<file path="config.mk">
export PLATFORM = ihp-sg13g2
export DESIGN_NAME = pps_phase_meter
export DESIGN_NICKNAME = d
export VERILOG_FILES = /design/src/rtl/gpsdo_pkg.sv /design/src/rtl/pps_sync_edge.sv /design/src/rtl/pps_phase_meter.sv
export SDC_FILE = /design/constraint.sdc
export NUM_CORES = 1
export LEC_CHECK = 0
export ABC_AREA = 1
export CAP_MARGIN = 20
export CORE_ASPECT_RATIO = 0.6
export CORE_MARGIN = 24
export CORE_UTILIZATION = 45
export CTS_CLUSTER_SIZE = 8
export DETAILED_ROUTE_END_ITERATION = 10
export DONT_BUFFER_PORTS = 1
export SETUP_SLACK_MARGIN = 0.05
export SYNTH_ARGS = -nofsm -noshare
export SYNTH_HDL_FRONTEND = slang
export SYNTH_SLANG_ARGS = --single-unit
</file>
<file path="constraint.sdc">
create_clock -name CLK_SYS -period 5.1 [get_ports CLK_SYS]
set_clock_uncertainty 0.2 [all_clocks]
set_input_delay 0.51 -clock CLK_SYS [delete_from_list [all_inputs] [get_ports CLK_SYS]]
set_output_delay 0.51 -clock CLK_SYS [all_outputs]
set_load 0.02 [all_outputs]
</file>
<file path="src/rtl/gpsdo_pkg.sv">
// Shared GPSDO definitions: phase-meter FSM states and default clock/counter sizing.
package gpsdo_pkg;

    localparam int DEF_CLK_HZ = 100_000_000;
    localparam int DEF_CNT_W  = 32;

    typedef enum logic [1:0] {
        IDLE   = 2'd0,
        WAIT_L = 2'd1,
        WAIT_G = 2'd2
    } meter_state_t;

endpackage

</file>
<file path="src/rtl/pps_sync_edge.sv">
// Two-flop synchronizer followed by a registered rising-edge detector.
// Input-to-pulse latency is a fixed 3 cycles.
module pps_sync_edge (
    input  logic CLK_SYS,
    input  logic CLK_RST,
    input  logic din,
    output logic edge_p
);

    logic r_meta;
    logic r_sync;
    logic r_prev;
    logic r_edge;

    always_ff @(posedge CLK_SYS or negedge CLK_RST) begin
        if (!CLK_RST) begin
            r_meta <= 1'b0;
            r_sync <= 1'b0;
            r_prev <= 1'b0;
            r_edge <= 1'b0;
        end else begin
            r_meta <= din;
            r_sync <= r_meta;
            r_prev <= r_sync;
            r_edge <= r_sync & ~r_prev;
        end
    end

    assign edge_p = r_edge;

endmodule

</file>
<file path="src/rtl/pps_phase_meter.sv">
// GPS vs local 1PPS phase meter: signed offset in CLK_SYS cycles, timeout and GPS-loss reporting.
// Optional running average of phase_err is built when PPS_PHASE_AVG_EN is defined.
module pps_phase_meter
    import gpsdo_pkg::*;
#(
    parameter int CLK_HZ   = DEF_CLK_HZ,
    parameter int CNT_W    = DEF_CNT_W,
    parameter int MAX_CNT  = CLK_HZ / 2,
    parameter int LOST_CNT = CLK_HZ * 3 / 2,
    parameter int AVG_LOG2 = 4
) (
    input  logic             CLK_SYS,
    input  logic             CLK_RST,
    input  logic             _1PPS_GPS,
    input  logic             _1PPS_Local,
    output logic [CNT_W-1:0] phase_err,
    output logic             phase_valid,
    output logic             meas_timeout,
    output logic             gps_lost,
    output logic [CNT_W-1:0] phase_avg,
    output logic             avg_valid
);

    localparam int LOST_W = $clog2(LOST_CNT + 1);

    logic w_g_e;
    logic w_l_e;

    pps_sync_edge u_sync_gps (
        .CLK_SYS (CLK_SYS),
        .CLK_RST (CLK_RST),
        .din     (_1PPS_GPS),
        .edge_p  (w_g_e)
    );

    pps_sync_edge u_sync_local (
        .CLK_SYS (CLK_SYS),
        .CLK_RST (CLK_RST),
        .din     (_1PPS_Local),
        .edge_p  (w_l_e)
    );

    meter_state_t     r_state;
    meter_state_t     w_state_next;
    logic [CNT_W-1:0] r_cnt;
    logic [CNT_W-1:0] w_cnt_next;
    logic [CNT_W-1:0] w_cnt_inc;
    logic [CNT_W-1:0] r_phase_err;
    logic [CNT_W-1:0] w_err_next;
    logic             r_phase_valid;
    logic             w_valid_next;
    logic             r_meas_timeout;
    logic             w_timeout_next;

    assign w_cnt_inc = r_cnt + 1'b1;

    always_ff @(posedge CLK_SYS or negedge CLK_RST) begin
        if (!CLK_RST) begin
            r_state        <= IDLE;
            r_cnt          <= '0;
            r_phase_err    <= '0;
            r_phase_valid  <= 1'b0;
            r_meas_timeout <= 1'b0;
        end else begin
            r_state        <= w_state_next;
            r_cnt          <= w_cnt_next;
            r_phase_err    <= w_err_next;
            r_phase_valid  <= w_valid_next;
            r_meas_timeout <= w_timeout_next;
        end
    end

    // A pairing edge on the timeout cycle still counts as a valid measurement.
    always_comb begin
        w_state_next   = r_state;
        w_cnt_next     = r_cnt;
        w_err_next     = r_phase_err;
        w_valid_next   = 1'b0;
        w_timeout_next = 1'b0;
        case (r_state)
            IDLE: begin
                if (w_g_e && w_l_e) begin
                    w_err_next   = '0;
                    w_valid_next = 1'b1;
                end else if (w_g_e) begin
                    w_cnt_next   = '0;
                    w_state_next = WAIT_L;
                end else if (w_l_e) begin
                    w_cnt_next   = '0;
                    w_state_next = WAIT_G;
                end
            end
            WAIT_L: begin
                if (w_l_e) begin
                    w_err_next   = w_cnt_inc;
                    w_valid_next = 1'b1;
                    w_state_next = IDLE;
                end else if (w_cnt_inc == CNT_W'(MAX_CNT)) begin
                    w_timeout_next = 1'b1;
                    w_state_next   = IDLE;
                end else if (w_g_e) begin
                    w_timeout_next = 1'b1;
                    w_cnt_next     = '0;
                end else begin
                    w_cnt_next = w_cnt_inc;
                end
            end
            WAIT_G: begin
                if (w_g_e) begin
                    w_err_next   = -w_cnt_inc;
                    w_valid_next = 1'b1;
                    w_state_next = IDLE;
                end else if (w_cnt_inc == CNT_W'(MAX_CNT)) begin
                    w_timeout_next = 1'b1;
                    w_state_next   = IDLE;
                end else if (w_l_e) begin
                    w_timeout_next = 1'b1;
                    w_cnt_next     = '0;
                end else begin
                    w_cnt_next = w_cnt_inc;
                end
            end
            default: begin
                w_state_next = IDLE;
            end
        endcase
    end

    logic [LOST_W-1:0] r_lost_cnt;
    logic              r_gps_lost;

    always_ff @(posedge CLK_SYS or negedge CLK_RST) begin
        if (!CLK_RST) begin
            r_lost_cnt <= '0;
            r_gps_lost <= 1'b1;
        end else if (w_g_e) begin
            r_lost_cnt <= '0;
            r_gps_lost <= 1'b0;
        end else if (r_lost_cnt != LOST_W'(LOST_CNT)) begin
            r_lost_cnt <= r_lost_cnt + 1'b1;
            if (r_lost_cnt == LOST_W'(LOST_CNT - 1)) begin
                r_gps_lost <= 1'b1;
            end
        end
    end

    assign phase_err    = r_phase_err;
    assign phase_valid  = r_phase_valid;
    assign meas_timeout = r_meas_timeout;
    assign gps_lost     = r_gps_lost;

`ifdef PPS_PHASE_AVG_EN
    localparam int ACC_W = CNT_W + AVG_LOG2;

    logic signed [ACC_W-1:0] r_acc;
    logic signed [ACC_W-1:0] w_acc_sum;
    logic [AVG_LOG2-1:0]     r_n;
    logic                    r_gps_lost_d;
    logic [CNT_W-1:0]        r_phase_avg;
    logic                    r_avg_valid;

    assign w_acc_sum = r_acc + {{AVG_LOG2{r_phase_err[CNT_W-1]}}, r_phase_err};

    // Dropping the low AVG_LOG2 bits is the floor-rounding arithmetic shift.
    always_ff @(posedge CLK_SYS or negedge CLK_RST) begin
        if (!CLK_RST) begin
            r_acc        <= '0;
            r_n          <= '0;
            r_gps_lost_d <= 1'b1;
            r_phase_avg  <= '0;
            r_avg_valid  <= 1'b0;
        end else begin
            r_gps_lost_d <= r_gps_lost;
            r_avg_valid  <= 1'b0;
            if (r_meas_timeout || (r_gps_lost && !r_gps_lost_d)) begin
                r_acc <= '0;
                r_n   <= '0;
            end else if (r_phase_valid) begin
                if (&r_n) begin
                    r_phase_avg <= w_acc_sum[ACC_W-1:AVG_LOG2];
                    r_avg_valid <= 1'b1;
                    r_acc       <= '0;
                    r_n         <= '0;
                end else begin
                    r_acc <= w_acc_sum;
                    r_n   <= r_n + 1'b1;
                end
            end
        end
    end

    assign phase_avg = r_phase_avg;
    assign avg_valid = r_avg_valid;
`else
    // Averaging depth only matters when the averager is built.
    if (AVG_LOG2 < 0) begin : g_avg_depth_unused
    end

    assign phase_avg = '0;
    assign avg_valid = 1'b0;
`endif

endmodule

</file>
# == Yosys cells after proc, flatten, opt, wreduce, memory -nomap -nowiden ==
# Index checks and enable logic that the tools add are counted.
# totals
ff_bits,105
inputBits,4
out_inout_bits,68
wordCells,80
# classes
add_sub_neg,3
n_eq_ne,14
muxes,35
bitwise_logic,4
n_reduce_logical,9
# op_table
cell,count
$mux 32,12
$pmux 32 s3,2
$mux 28,2
$add 32x1->32 const B,1
$eq 32x26->1 const B,1
$neg 32->32,1
$add 28x1->28 const B,1
$eq 28x28->1 const B,1
$ne 28x28->1 const B,1
$mux 2,6
$ne 2x2->1 const B,6
$mux 1,10
$reduce_and 7->1,1
$pmux 2 s3,1
$ne 2x1->1 const B,2
$reduce_and 2->1,2
$reduce_and 4->1,1
$reduce_bool 2->1,2
$ne 3x1->1 const B,1
$pmux 1 s3,1
$reduce_bool 3->1,1
$and 1x1->1,2
$eq 2x1->1 const B,1
$eq 2x2->1 const B,1
other kinds (4),5

# == Depth between registers and ports, before layout ==
# Gate-level depths: netlist (run 1).
# depth
depth_word,5
depth_mapped,24
depth_no_buf,24

# == By module ==
# Synthesis (run 1) repeated with hierarchy kept, for this count alone.
# unflattened
cells_unflattened,713
area_unflattened_um2,10241.1
# modules_own_cells
mod,instances,cells_each,area_per_inst_um2,seq_area_each_um2
pps_phase_meter,1,701,9812.9,4751.9
pps_sync_edge,2,6,214.1,196.0

# == Worst setup path before layout (run 1) ==
# Ideal clock, no wire load.
# synth_timing
path_type,register to register
start,register r_cnt[0]
end,register r_cnt[26]
setup_time_ns,0.119
t_arrival_ns,2.529
t_required_ns,4.781
path_slack_ns,2.253
path_stages_with_launch,20
n_path_buf,3
period_less_slack_ns,2.847
cell_sequence,dfrbpq_1 -> buf_8 -> nand3_1 -> nor3_2 -> nand4_1 -> nor3_2 -> nand4_1 -> nor3_2 -> nand4_1 -> nor3_2 -> nand4_1 -> nor3_2 -> nand4_1 -> xnor2_1 -> nand3_1 -> buf_8 -> nand2_2 -> buf_8 -> nand2_2 -> nand2_2
# synth_between
elab_chain_len,5
elab_cells_between_ends,12
classes_between,add/sub: 1; eq/ne: 3; mux: 7; reduce/logical: 1
# synth_lines
element,line_no,rtl
from (decl),pps_phase_meter.sv:45,logic [CNT_W-1:0] r_cnt;
from (signal assigned),pps_phase_meter.sv:66,r_cnt <= w_cnt_next;
$add 32x1->32 *,pps_phase_meter.sv:55,assign w_cnt_inc = r_cnt + 1'b1;
"parallel branches: the longest is 4 deep, another holds $eq 32x26->1",--,
# Every way passes the cells marked *. The select of a mux whose other input is x is not followed.
# A chain may end at the register's enable or synchronous reset.

# == Final worst setup path (run 1) ==
# layout_timing
start,register r_cnt[0]
end,register r_cnt[13]
# Same word-level chain as after synthesis.

==> results of run 1 <==
## final cells by class
class	instances	area, µm²	share of cell area
inverter	87	473.6	0.04259
sequential	105	5144	0.4626
clock inverter	7	38.10	0.003427
tie	33	239.5	0.02154
clock buffer	17	749.3	0.06740
multi-input combinational	453	4182	0.3761
timing repair buffer	39	292.1	0.02627
## state kept, by name, summed over array words and instances, names as in the netlist
signal	flops
phase_err	32
r_cnt	32
r_lost_cnt	28
r_state	2
gps_lost	1
meas_timeout	1
phase_valid	1
u_sync_gps.edge_p	1
u_sync_gps.r_meta	1
u_sync_gps.r_prev	1
u_sync_gps.r_sync	1
u_sync_local.edge_p	1
u_sync_local.r_meta	1
u_sync_local.r_prev	1
u_sync_local.r_sync	1
## what timing repair did
item,CTS,global route
setup buffers,0,0
hold buffers,1,0
endpoints found under the hold margin,1,0
## metal layers
metal   up-vias  track usage  part of all wire
Metal4        0            0             0.011
Metal5        -            0                 0
Metal1     2377            -                 -
Metal3       57       0.1168              0.51
Metal2     2082       0.1340              0.48
## placed cells by master (no fill, tap or decap), types with 2 or more instances in the layout
master,instances
a21oi_1,9
a22oi_1,31
buf_1,38
buf_16,16
dfrbpq_1,105
inv_1,94
nand2_1,84
nand2_2,63
nand2b_1,2
nand3_1,45
nand3b_1,3
nand4_1,21
nor2_1,71
nor2b_1,23
nor3_1,45
nor3_2,7
nor4_1,4
o21ai_1,29
tielo,33
xnor2_1,11
## path summary, 6_finish.rpt
path,endpoint,slack (ps),cells past startpoint
worst max register to register,r_cnt[13],1140,20
worst min-delay path,u_sync_local.r_sync,-3,0
worst min register to register,u_sync_local.r_sync,-3,0
max in group asynchronous,r_cnt[14],4470,0
worst max-delay path,r_cnt[13],1140,20
min in group asynchronous,u_sync_local.r_meta,130,0
## power by group
| group | internal [mW] | switching [mW] | total, mW |
|---|---|---|---|
| logic | 0.0741 | 0.157 | 0.232 |
| registers | 1.30 | 0.130 | 1.43 |
| clock network | 0.474 | 0.239 | 0.714 |
| total | 1.85 | 0.527 | 2.37 |
## metrics by stage
stage,setup WS (ps),cell area (µm²),hold slack (ps),utilization,instances
5_1_grt,680.1,11120,1.353,0.5007,741
3_5_place_dp,1191,10310,-13.54,0.4645,716
3_3_place_gp,1437,10310,-15.14,0.4645,716
6_report,1145,11120,-3.106,0.5007,741
4_1_cts,1161,11120,1.587,0.5007,741
2_1_floorplan,2253,10640,-16.42,-,748
## logic make-up after synthesis
kind of cell,share of synthesized area
AOI/OAI and AO/OA,0.06668
xor gates and xnor gates,0.01674
buffers and inverters,0.1031
DFF,0.4944
other,0.0006976
and+or+nand+nor,0.3184
==> metrics.cfg, run 1 <==
[outcome]
outcome=complete, but fails checks
violations=negative hold slack, max-fanout violations

[clock_tree]
post_cts_resized=0
cts.sinks=105
tritoncts=built
numCtsBuffers=17
cts_root_buffer=buf_8
clk_latency_ps=300
cts_max_level=4
cts_max_path_buffers=2
path_clk_slew_ps=30

[die]
pin_count=72
taps=0
die_y_um=165.8
dieArea_um2=40510
num_rows=30
die_w_um=244.3
core_area_um2=22210
start_util=0.4685

[final_layout]
insertedDiodeCount=0
fillers=1310
drive_gt1_frac=0.1188
fin_nets=740
area.growth.synth_to_final_pct=6.852

[setup_path]
critPathKind=flop to flop
critPathLaunchType=flop
worstPathArrival_ps=3930
max_stage_delay_ps=300
worst_path_dominant_cell_family=simple AND/OR/NAND/NOR gates
cp_max_fo=8
crit_chain=nand2_1, nor3_2, nand4_1, nor3_1, nand4_1, nor3_2, nand4_1, nor3_1, nand4_1, o21ai_1, nand4_1, nor2_1, nand2_1, nor2_2, nand3_1, nand2_2, buf_1, buf_1, nand2_2, nand2_2
cp_num_buf_inv=2
r2r_start=r_cnt[0]
endpoint_kind=flop
crit_start=r_cnt[0]
cpMostUsedCell=nand4_1
critPathSlowestCell=nand4_1
worstPathRequired_ps=5080

[timing]
hold_viol_final=1
drv_fanout=1
finalSetupTns_ps=0
drv_slew=0
finalCriticalPeriod_ps=3955
relSlewSlack=0.8603
fmax_mhz=252.8
period_share=0.7755
rsz0062_at_grt=no
timing.hold.ws_ps=-3.106
setup_viol=0
worst_slew_pin_slew_ps=350.3

[global_route]
grtUsageTotal=0.06242
overflow=0
grt_max_degree=106
antenna_found_initial=0
grt_pass1_vias=4759
grt_pass1_wl_um=30050

[synth]
synth.distinct_cells=26
yosysMostFrequentCell=dfrbpq_1
ys_seq_area_frac=0.4944
ys_seq_elements=105
netlist_instances=716
yosysTopAreaCell=dfrbpq_1
ys_top_cells_by_area=dfrbpq_1, nand2_2, nand2_1
synth_commonest_cells=dfrbpq_1, inv_1, nand2_1
synth_top_area_share=0.4944
synth.cell_area_um2=10410
synth_top_flop_cell=dfrbpq_1
syn_area_per_cell_um2=14.53
yosys_warnings=1

[drt]
via_per_inst=6.094
wl_metal2_um=8996
finalWirelength_um=18720
ant_nets=0
drt_iter0_drc=321
first_pass_iters=4
remaining_drc_errors=0
metal4_length_um=200
via_count=4516
metal3WireLength_um=9523
wl_per_cell_um=25.26

[power_and_ir_drop]
power.leakage_nw=739.5
vdd_ir_drop_max_uv=2344
p_per_area_nw_per_um2=213.6
finalPower_mw=2.375

[placement]
dp_hpwl_um=14030
place.port_buffers=0
gp_congestion=0.4912

[hold_path]
hp-class=flop to flop
hold_start=u_sync_local.r_meta

[run]
timing.max_cap.violations=0

(Power assumes the default switching activity.)
==> inputs of run 2 (changes only) <==
==> constraint.sdc (replaced) <==
create_clock -name CLK_SYS -period 3.4 [get_ports CLK_SYS]
set_clock_uncertainty 0.2 [all_clocks]
set_input_delay 0.34 -clock CLK_SYS [delete_from_list [all_inputs] [get_ports CLK_SYS]]
set_output_delay 0.34 -clock CLK_SYS [all_outputs]
set_load 0.02 [all_outputs]
==> metrics.cfg, run 2 (synthesized netlist as in run 1, its figures left out) <==
[power_and_ir_drop]
p_per_area_nw_per_um2=312.4  ; +46%
finalPower_mw=3.565  ; +50%
power.leakage_nw=735.6  ; -0.53%
vdd_ir_drop_max_uv=3743  ; +60%

[clock_tree]
cts.sinks=105  ; unchanged
cts_max_path_buffers=2  ; unchanged
numCtsBuffers=17  ; unchanged
clk_latency_ps=300  ; about the same
cts_root_buffer=buf_8
tritoncts=built
cts_max_level=4  ; unchanged
path_clk_slew_ps=30  ; about the same

[setup_path]
critPathSlowestCell=dfrbpq_1
critPathLaunchType=flop
endpoint_kind=flop
max_stage_delay_ps=240  ; -60 ps
cp_max_fo=7  ; -1
crit_chain=nand3_1, nor3_2, nand4_1, nor3_2, nand4_1, buf_2, nor3_2, nand4_1, buf_2, nor3_2, nand4_1, nor3_2, nand4_1, buf_2, xnor2_1, nand3_1, buf_2, buf_1, nand3_1, nand2_2
worstPathRequired_ps=3380  ; -1700 ps
worstPathArrival_ps=3130  ; -800 ps
critPathKind=flop to flop

[drt]
finalWirelength_um=18920  ; +1.0%
wl_metal2_um=9009  ; +0.14%
wl_per_cell_um=24.63  ; -2.5%
via_per_inst=6.030  ; -1.1%
via_count=4631  ; +2.5%
metal4_length_um=377  ; +89%
drt_iter0_drc=267  ; -17%
first_pass_iters=4  ; unchanged
metal3WireLength_um=9530  ; about the same
remaining_drc_errors=0  ; unchanged
ant_nets=0  ; unchanged

[final_layout]
drive_gt1_frac=0.1354  ; +0.01666
seq_area_um2=5144  ; unchanged
fin_cells=768  ; +3.6%
insertedDiodeCount=0  ; unchanged
multiInputGateArea_um2=4226  ; +1.0%
fillers=1244  ; -5.0%
final_common_cell=dfrbpq_1
layout_common_cells=dfrbpq_1, inv_1, nand2_1
fin_nets=767  ; +3.6%
area.growth.synth_to_final_pct=9.660

[timing]
worst_slew_pin_slew_ps=366.1  ; +15.82 ps
drv_slew=0  ; unchanged
timing.hold.ws_ps=-39.07  ; -35.96 ps
rsz0062_at_grt=yes
setup_viol=0  ; unchanged
drv_fanout=1  ; unchanged
finalCriticalPeriod_ps=3143  ; -812.3 ps
period_share=0.9244  ; +0.1488
hold_viol_final=49  ; +48
relSlewSlack=0.8540  ; -0.006311
fmax_mhz=318.2  ; +26%

[global_route]
grtUsageTotal=0.06200  ; -0.0004250
grt_max_degree=106  ; unchanged
grt_pass1_vias=4802  ; +0.90%
grt_pass1_wl_um=29950  ; -0.33%
antenna_found_initial=0  ; unchanged
overflow=0  ; unchanged

[placement]
dp_hpwl_um=13880  ; -1.1%
dp_cells=723  ; +0.98%
gp_congestion=0.4937  ; +0.51%
place.port_buffers=0  ; unchanged

[die]
die_w_um=244.3  ; unchanged
taps=0  ; unchanged
num_rows=30  ; unchanged
dieArea_um2=40510  ; unchanged
die_y_um=165.8  ; unchanged
core_area_um2=22210  ; unchanged
start_util=0.4685  ; unchanged
pin_count=72  ; unchanged

[outcome]
outcome=complete, but fails checks
violations=negative hold slack, max-fanout violations

[run]
timing.max_cap.violations=0  ; unchanged

[hold_path]
hp-class=input pin to async pin

-- run 2: timing repair --
action,in CTS,in global routing
hold buffers,4,1
endpoints found under the setup margin,0,40
gates resized for setup,0,11
setup buffers,0,16
endpoints found under the hold margin,4,1
-- run 2: path summary, 6_finish.rpt --
check	start	to	slack, ps	cells after the start
max in group asynchronous	CLK_RST	u_sync_gps.r_meta	2660	1
worst min register to register	u_sync_local.r_sync	u_sync_local.r_prev	10	0
worst max register to register	r_cnt[0]	r_cnt[6]	260	20
min in group CLK_SYS	u_sync_local.r_sync	u_sync_local.r_prev	10	0
worst min-delay path	CLK_RST	phase_err[1]	-40	0
worst max-delay path	r_cnt[0]	r_cnt[6]	260	20
-- run 2: critical path, delay by kind of cell (launching register included) --
| kind | cells | cell delay (ps) |
|---|---|---|
| AND/OR/NAND/NOR | 14 | 1790 |
| XOR/XNOR | 1 | 150 |
| buffers and inverters | 5 | 640 |
| flip-flops | 1 | 240 |
-- run 2: per-stage QoR --
stage	setup TNS, ps	utilization	setup slack (ps)	instance area [µm²]
5_1_grt	-6.928	0.5138	-6.928	11410
2_1_floorplan	0	-	552.5	10640
4_1_cts	0	0.5052	85.31	11220
6_report	0	0.5138	257.2	11410
3_3_place_gp	0	0.4668	280.6	10370
3_5_place_dp	0	0.4668	107.1	10370
-- run 2: power breakdown --
group	internal (mW)	switching (mW)	total, mW
logic	0.116	0.232	0.348
registers	1.95	0.197	2.15
clock network	0.710	0.360	1.07
total	2.78	0.789	3.57
-- run 2: final cells by class --
class | instances | share of cell area
Inverter | 87 | 0.04150
Tie cell | 33 | 0.02099
Clock inverter | 7 | 0.003339
Sequential cell | 105 | 0.4508
Timing Repair Buffer | 66 | 0.04738
Clock buffer | 17 | 0.06567
Multi-Input combinational cell | 453 | 0.3703
-- run 2: per-layer routing --
metal	track usage	share of wire
Metal3	0.1152	0.50
Metal5	0	0
Metal2	0.1341	0.48
Metal4	0	0.020
==> inputs of run 3 (changes only) <==
==> constraint.sdc (replaced) <==
create_clock -name CLK_SYS -period 3.4 [get_ports CLK_SYS]
set_clock_uncertainty 0.2 [all_clocks]
set_input_delay 0.68 -clock CLK_SYS [delete_from_list [all_inputs] [get_ports CLK_SYS]]
set_output_delay 0.68 -clock CLK_SYS [all_outputs]
set_load 0.02 [all_outputs]
==> metrics.cfg, run 3 (synthesized netlist as in run 1, its figures left out) <==
[power_and_ir_drop]
p_per_area_nw_per_um2=313.3  ; +0.27%
switching_share=0.2205  ; -0.0007573
vdd_ir_drop_max_uv=3739  ; -0.12%
comb_power_share=0.097  ; about the same
finalPower_mw=3.559  ; -0.16%
power.leakage_nw=737.2  ; +0.21%
p_switching_uw=784.7  ; -0.51%
p_seq_frac=0.603  ; about the same
pwr-share-clk=0.300  ; about the same
p_int_mw=2.774  ; about the same

[placement]
dp_hpwl_um=13880  ; unchanged
gp_congestion=0.4937  ; unchanged
place.port_buffers=0  ; unchanged
place_ws_ps=107.1  ; unchanged
dp_cells=723  ; unchanged

[clock_tree]
tritoncts=built
numCtsBuffers=17  ; unchanged
cts_root_buffer=buf_8
clk_latency_ps=300  ; about the same
cts_max_level=4  ; unchanged
cts.sinks=105  ; unchanged
cts_max_path_buffers=2  ; unchanged
path_clk_slew_ps=30  ; about the same

[setup_path]
max_stage_delay_ps=240  ; about the same
worstPathRequired_ps=3380  ; about the same
critPathSlowestCell=dfrbpq_1
r2r_cells=20  ; unchanged
endpoint_kind=flop
cp_max_fo=7  ; unchanged
r2r-end=r_cnt[6]
r2r_start=r_cnt[0]
rrSetupSlack_ps=260  ; about the same
critPathKind=flop to flop
worstPathArrival_ps=3120  ; about the same
crit_chain=nand3_1, nor3_2, nand4_1, nor3_2, nand4_1, buf_2, nor3_2, nand4_1, buf_2, nor3_2, nand4_1, nor3_2, nand4_1, buf_2, xnor2_1, nand3_1, buf_2, buf_1, nand3_1, nand2_2
critPathLaunchType=flop

[drt]
via_count=4607  ; -0.52%
first_pass_iters=4  ; unchanged
remaining_drc_errors=0  ; unchanged
drt_iter0_drc=264  ; -1.1%
via_per_inst=6.022  ; -0.13%
wl_per_cell_um=24.75  ; +0.47%
finalWirelength_um=18930  ; about the same
ant_nets=0  ; unchanged

[timing]
worst_slew_pin_slew_ps=367.1  ; +0.9246 ps
timing.hold.ws_ps=6.861  ; +45.93 ps
fmax_mhz=318.4  ; about the same
hold_viol_final=0  ; -100%
period_share=0.9238  ; about the same
finalCriticalPeriod_ps=3141  ; -1.800 ps
layout_setup_ws_ps=259.0  ; +1.800 ps
drv_slew=0  ; unchanged
setup_viol=0  ; unchanged
drv_fanout=1  ; unchanged
relSlewSlack=0.8536  ; about the same
rsz0062_at_grt=yes

[final_layout]
seq_area_um2=5144  ; unchanged
insertedDiodeCount=0  ; unchanged
fin_nets=764  ; -0.39%
fin_cells=765  ; -0.39%
area.growth.synth_to_final_pct=9.189
final_core_util=0.5116  ; -0.002206
drive_gt1_frac=0.1359  ; +0.0005310
multiInputGateArea_um2=4226  ; unchanged
fillers=1248  ; +0.32%
layout_common_cells=dfrbpq_1, inv_1, nand2_1
final_common_cell=dfrbpq_1

[global_route]
grt_pass1_vias=4792  ; -0.21%
grtUsageTotal=0.06197  ; about the same
antenna_found_initial=0  ; unchanged
grt_max_degree=106  ; unchanged
grt_pass1_wl_um=29940  ; about the same
overflow=0  ; unchanged

[die]
die_w_um=244.3  ; unchanged
pin_count=72  ; unchanged
die_y_um=165.8  ; unchanged
core_area_um2=22210  ; unchanged
start_util=0.4685  ; unchanged
taps=0  ; unchanged
num_rows=30  ; unchanged
dieArea_um2=40510  ; unchanged

[hold_path]
hold_end=u_sync_local.r_prev
min_path_cells=0
hold_start=u_sync_local.r_sync
hp-class=flop to flop

[run]
timing.max_cap.violations=0  ; unchanged

[outcome]
violations=max-fanout violations
outcome=complete, but fails checks

==> run 3: power by group through the flow <==
stage                     sequential [mW]  combinational [mW]  clock, mW
after floorplan                      2.12               0.291          0
after global placement               2.17               0.327          0
after detailed placement             2.18               0.340          0
after CTS                            2.16               0.342       1.09
after global routing                 2.18               0.392       1.14
final                                2.15               0.346       1.07
==> run 3: through the flow <==
stage / instance area [µm²] / TNS, ps
floorplan: 10640 / 0
global placement: 10370 / 0
detailed placement: 10370 / 0
CTS: 11190 / 0
global route: 11360 / -6.928
finish: 11360 / 0
==> run 3: how the worst max path moves through the flow <==
| stage | startpoint | end | slack, ps | depth (start not counted) |
|---|---|---|---|---|
| finish | r_cnt[0] | r_cnt[6] | 260 | 20 |
| global route | r_cnt[0] | r_cnt[12] | -7 | 21 |
| CTS | r_cnt[1] | r_cnt[21] | 90 | 17 |
| detailed placement | r_cnt[0] | r_cnt[21] | 110 | 17 |
| global placement | r_cnt[0] | r_cnt[7] | 280 | 21 |
| floorplan | r_cnt[0] | r_cnt[26] | 550 | 19 |
==> run 3: timing repair <==
action | CTS | global route
setup buffers | 0 | 16
hold buffers | 2 | 0
hold endpoints to repair | 2 | 0
resized for setup | 0 | 11
endpoints found under the setup margin | 0 | 40
==> run 3: area by class of cell <==
class / instances / area share
repair buffers: 63 / 0.04328
clock inverters: 7 / 0.003354
flip-flops and latches: 105 / 0.4527
tie cells: 33 / 0.02108
multi-input cells: 453 / 0.3719
clock buffers: 17 / 0.06595
inverters: 87 / 0.04168
==> run 3: per-layer routing <==
layer / global-route usage / vias to the layer above / wire [µm]
Metal2: 0.1340 / 2081 / 9034
Metal4: 0 / 2 / 418
Metal5: 0 / - / 25
Metal1: - / 2433 / -
Metal3: 0.1152 / 91 / 9452
==> run 3: critical path, delay by kind of cell (launching register included) <==
family        cells  cell delay (ps)
xor+xnor          1              150
buf+inv           5              640
flops             1              240
simple gates     14             1790
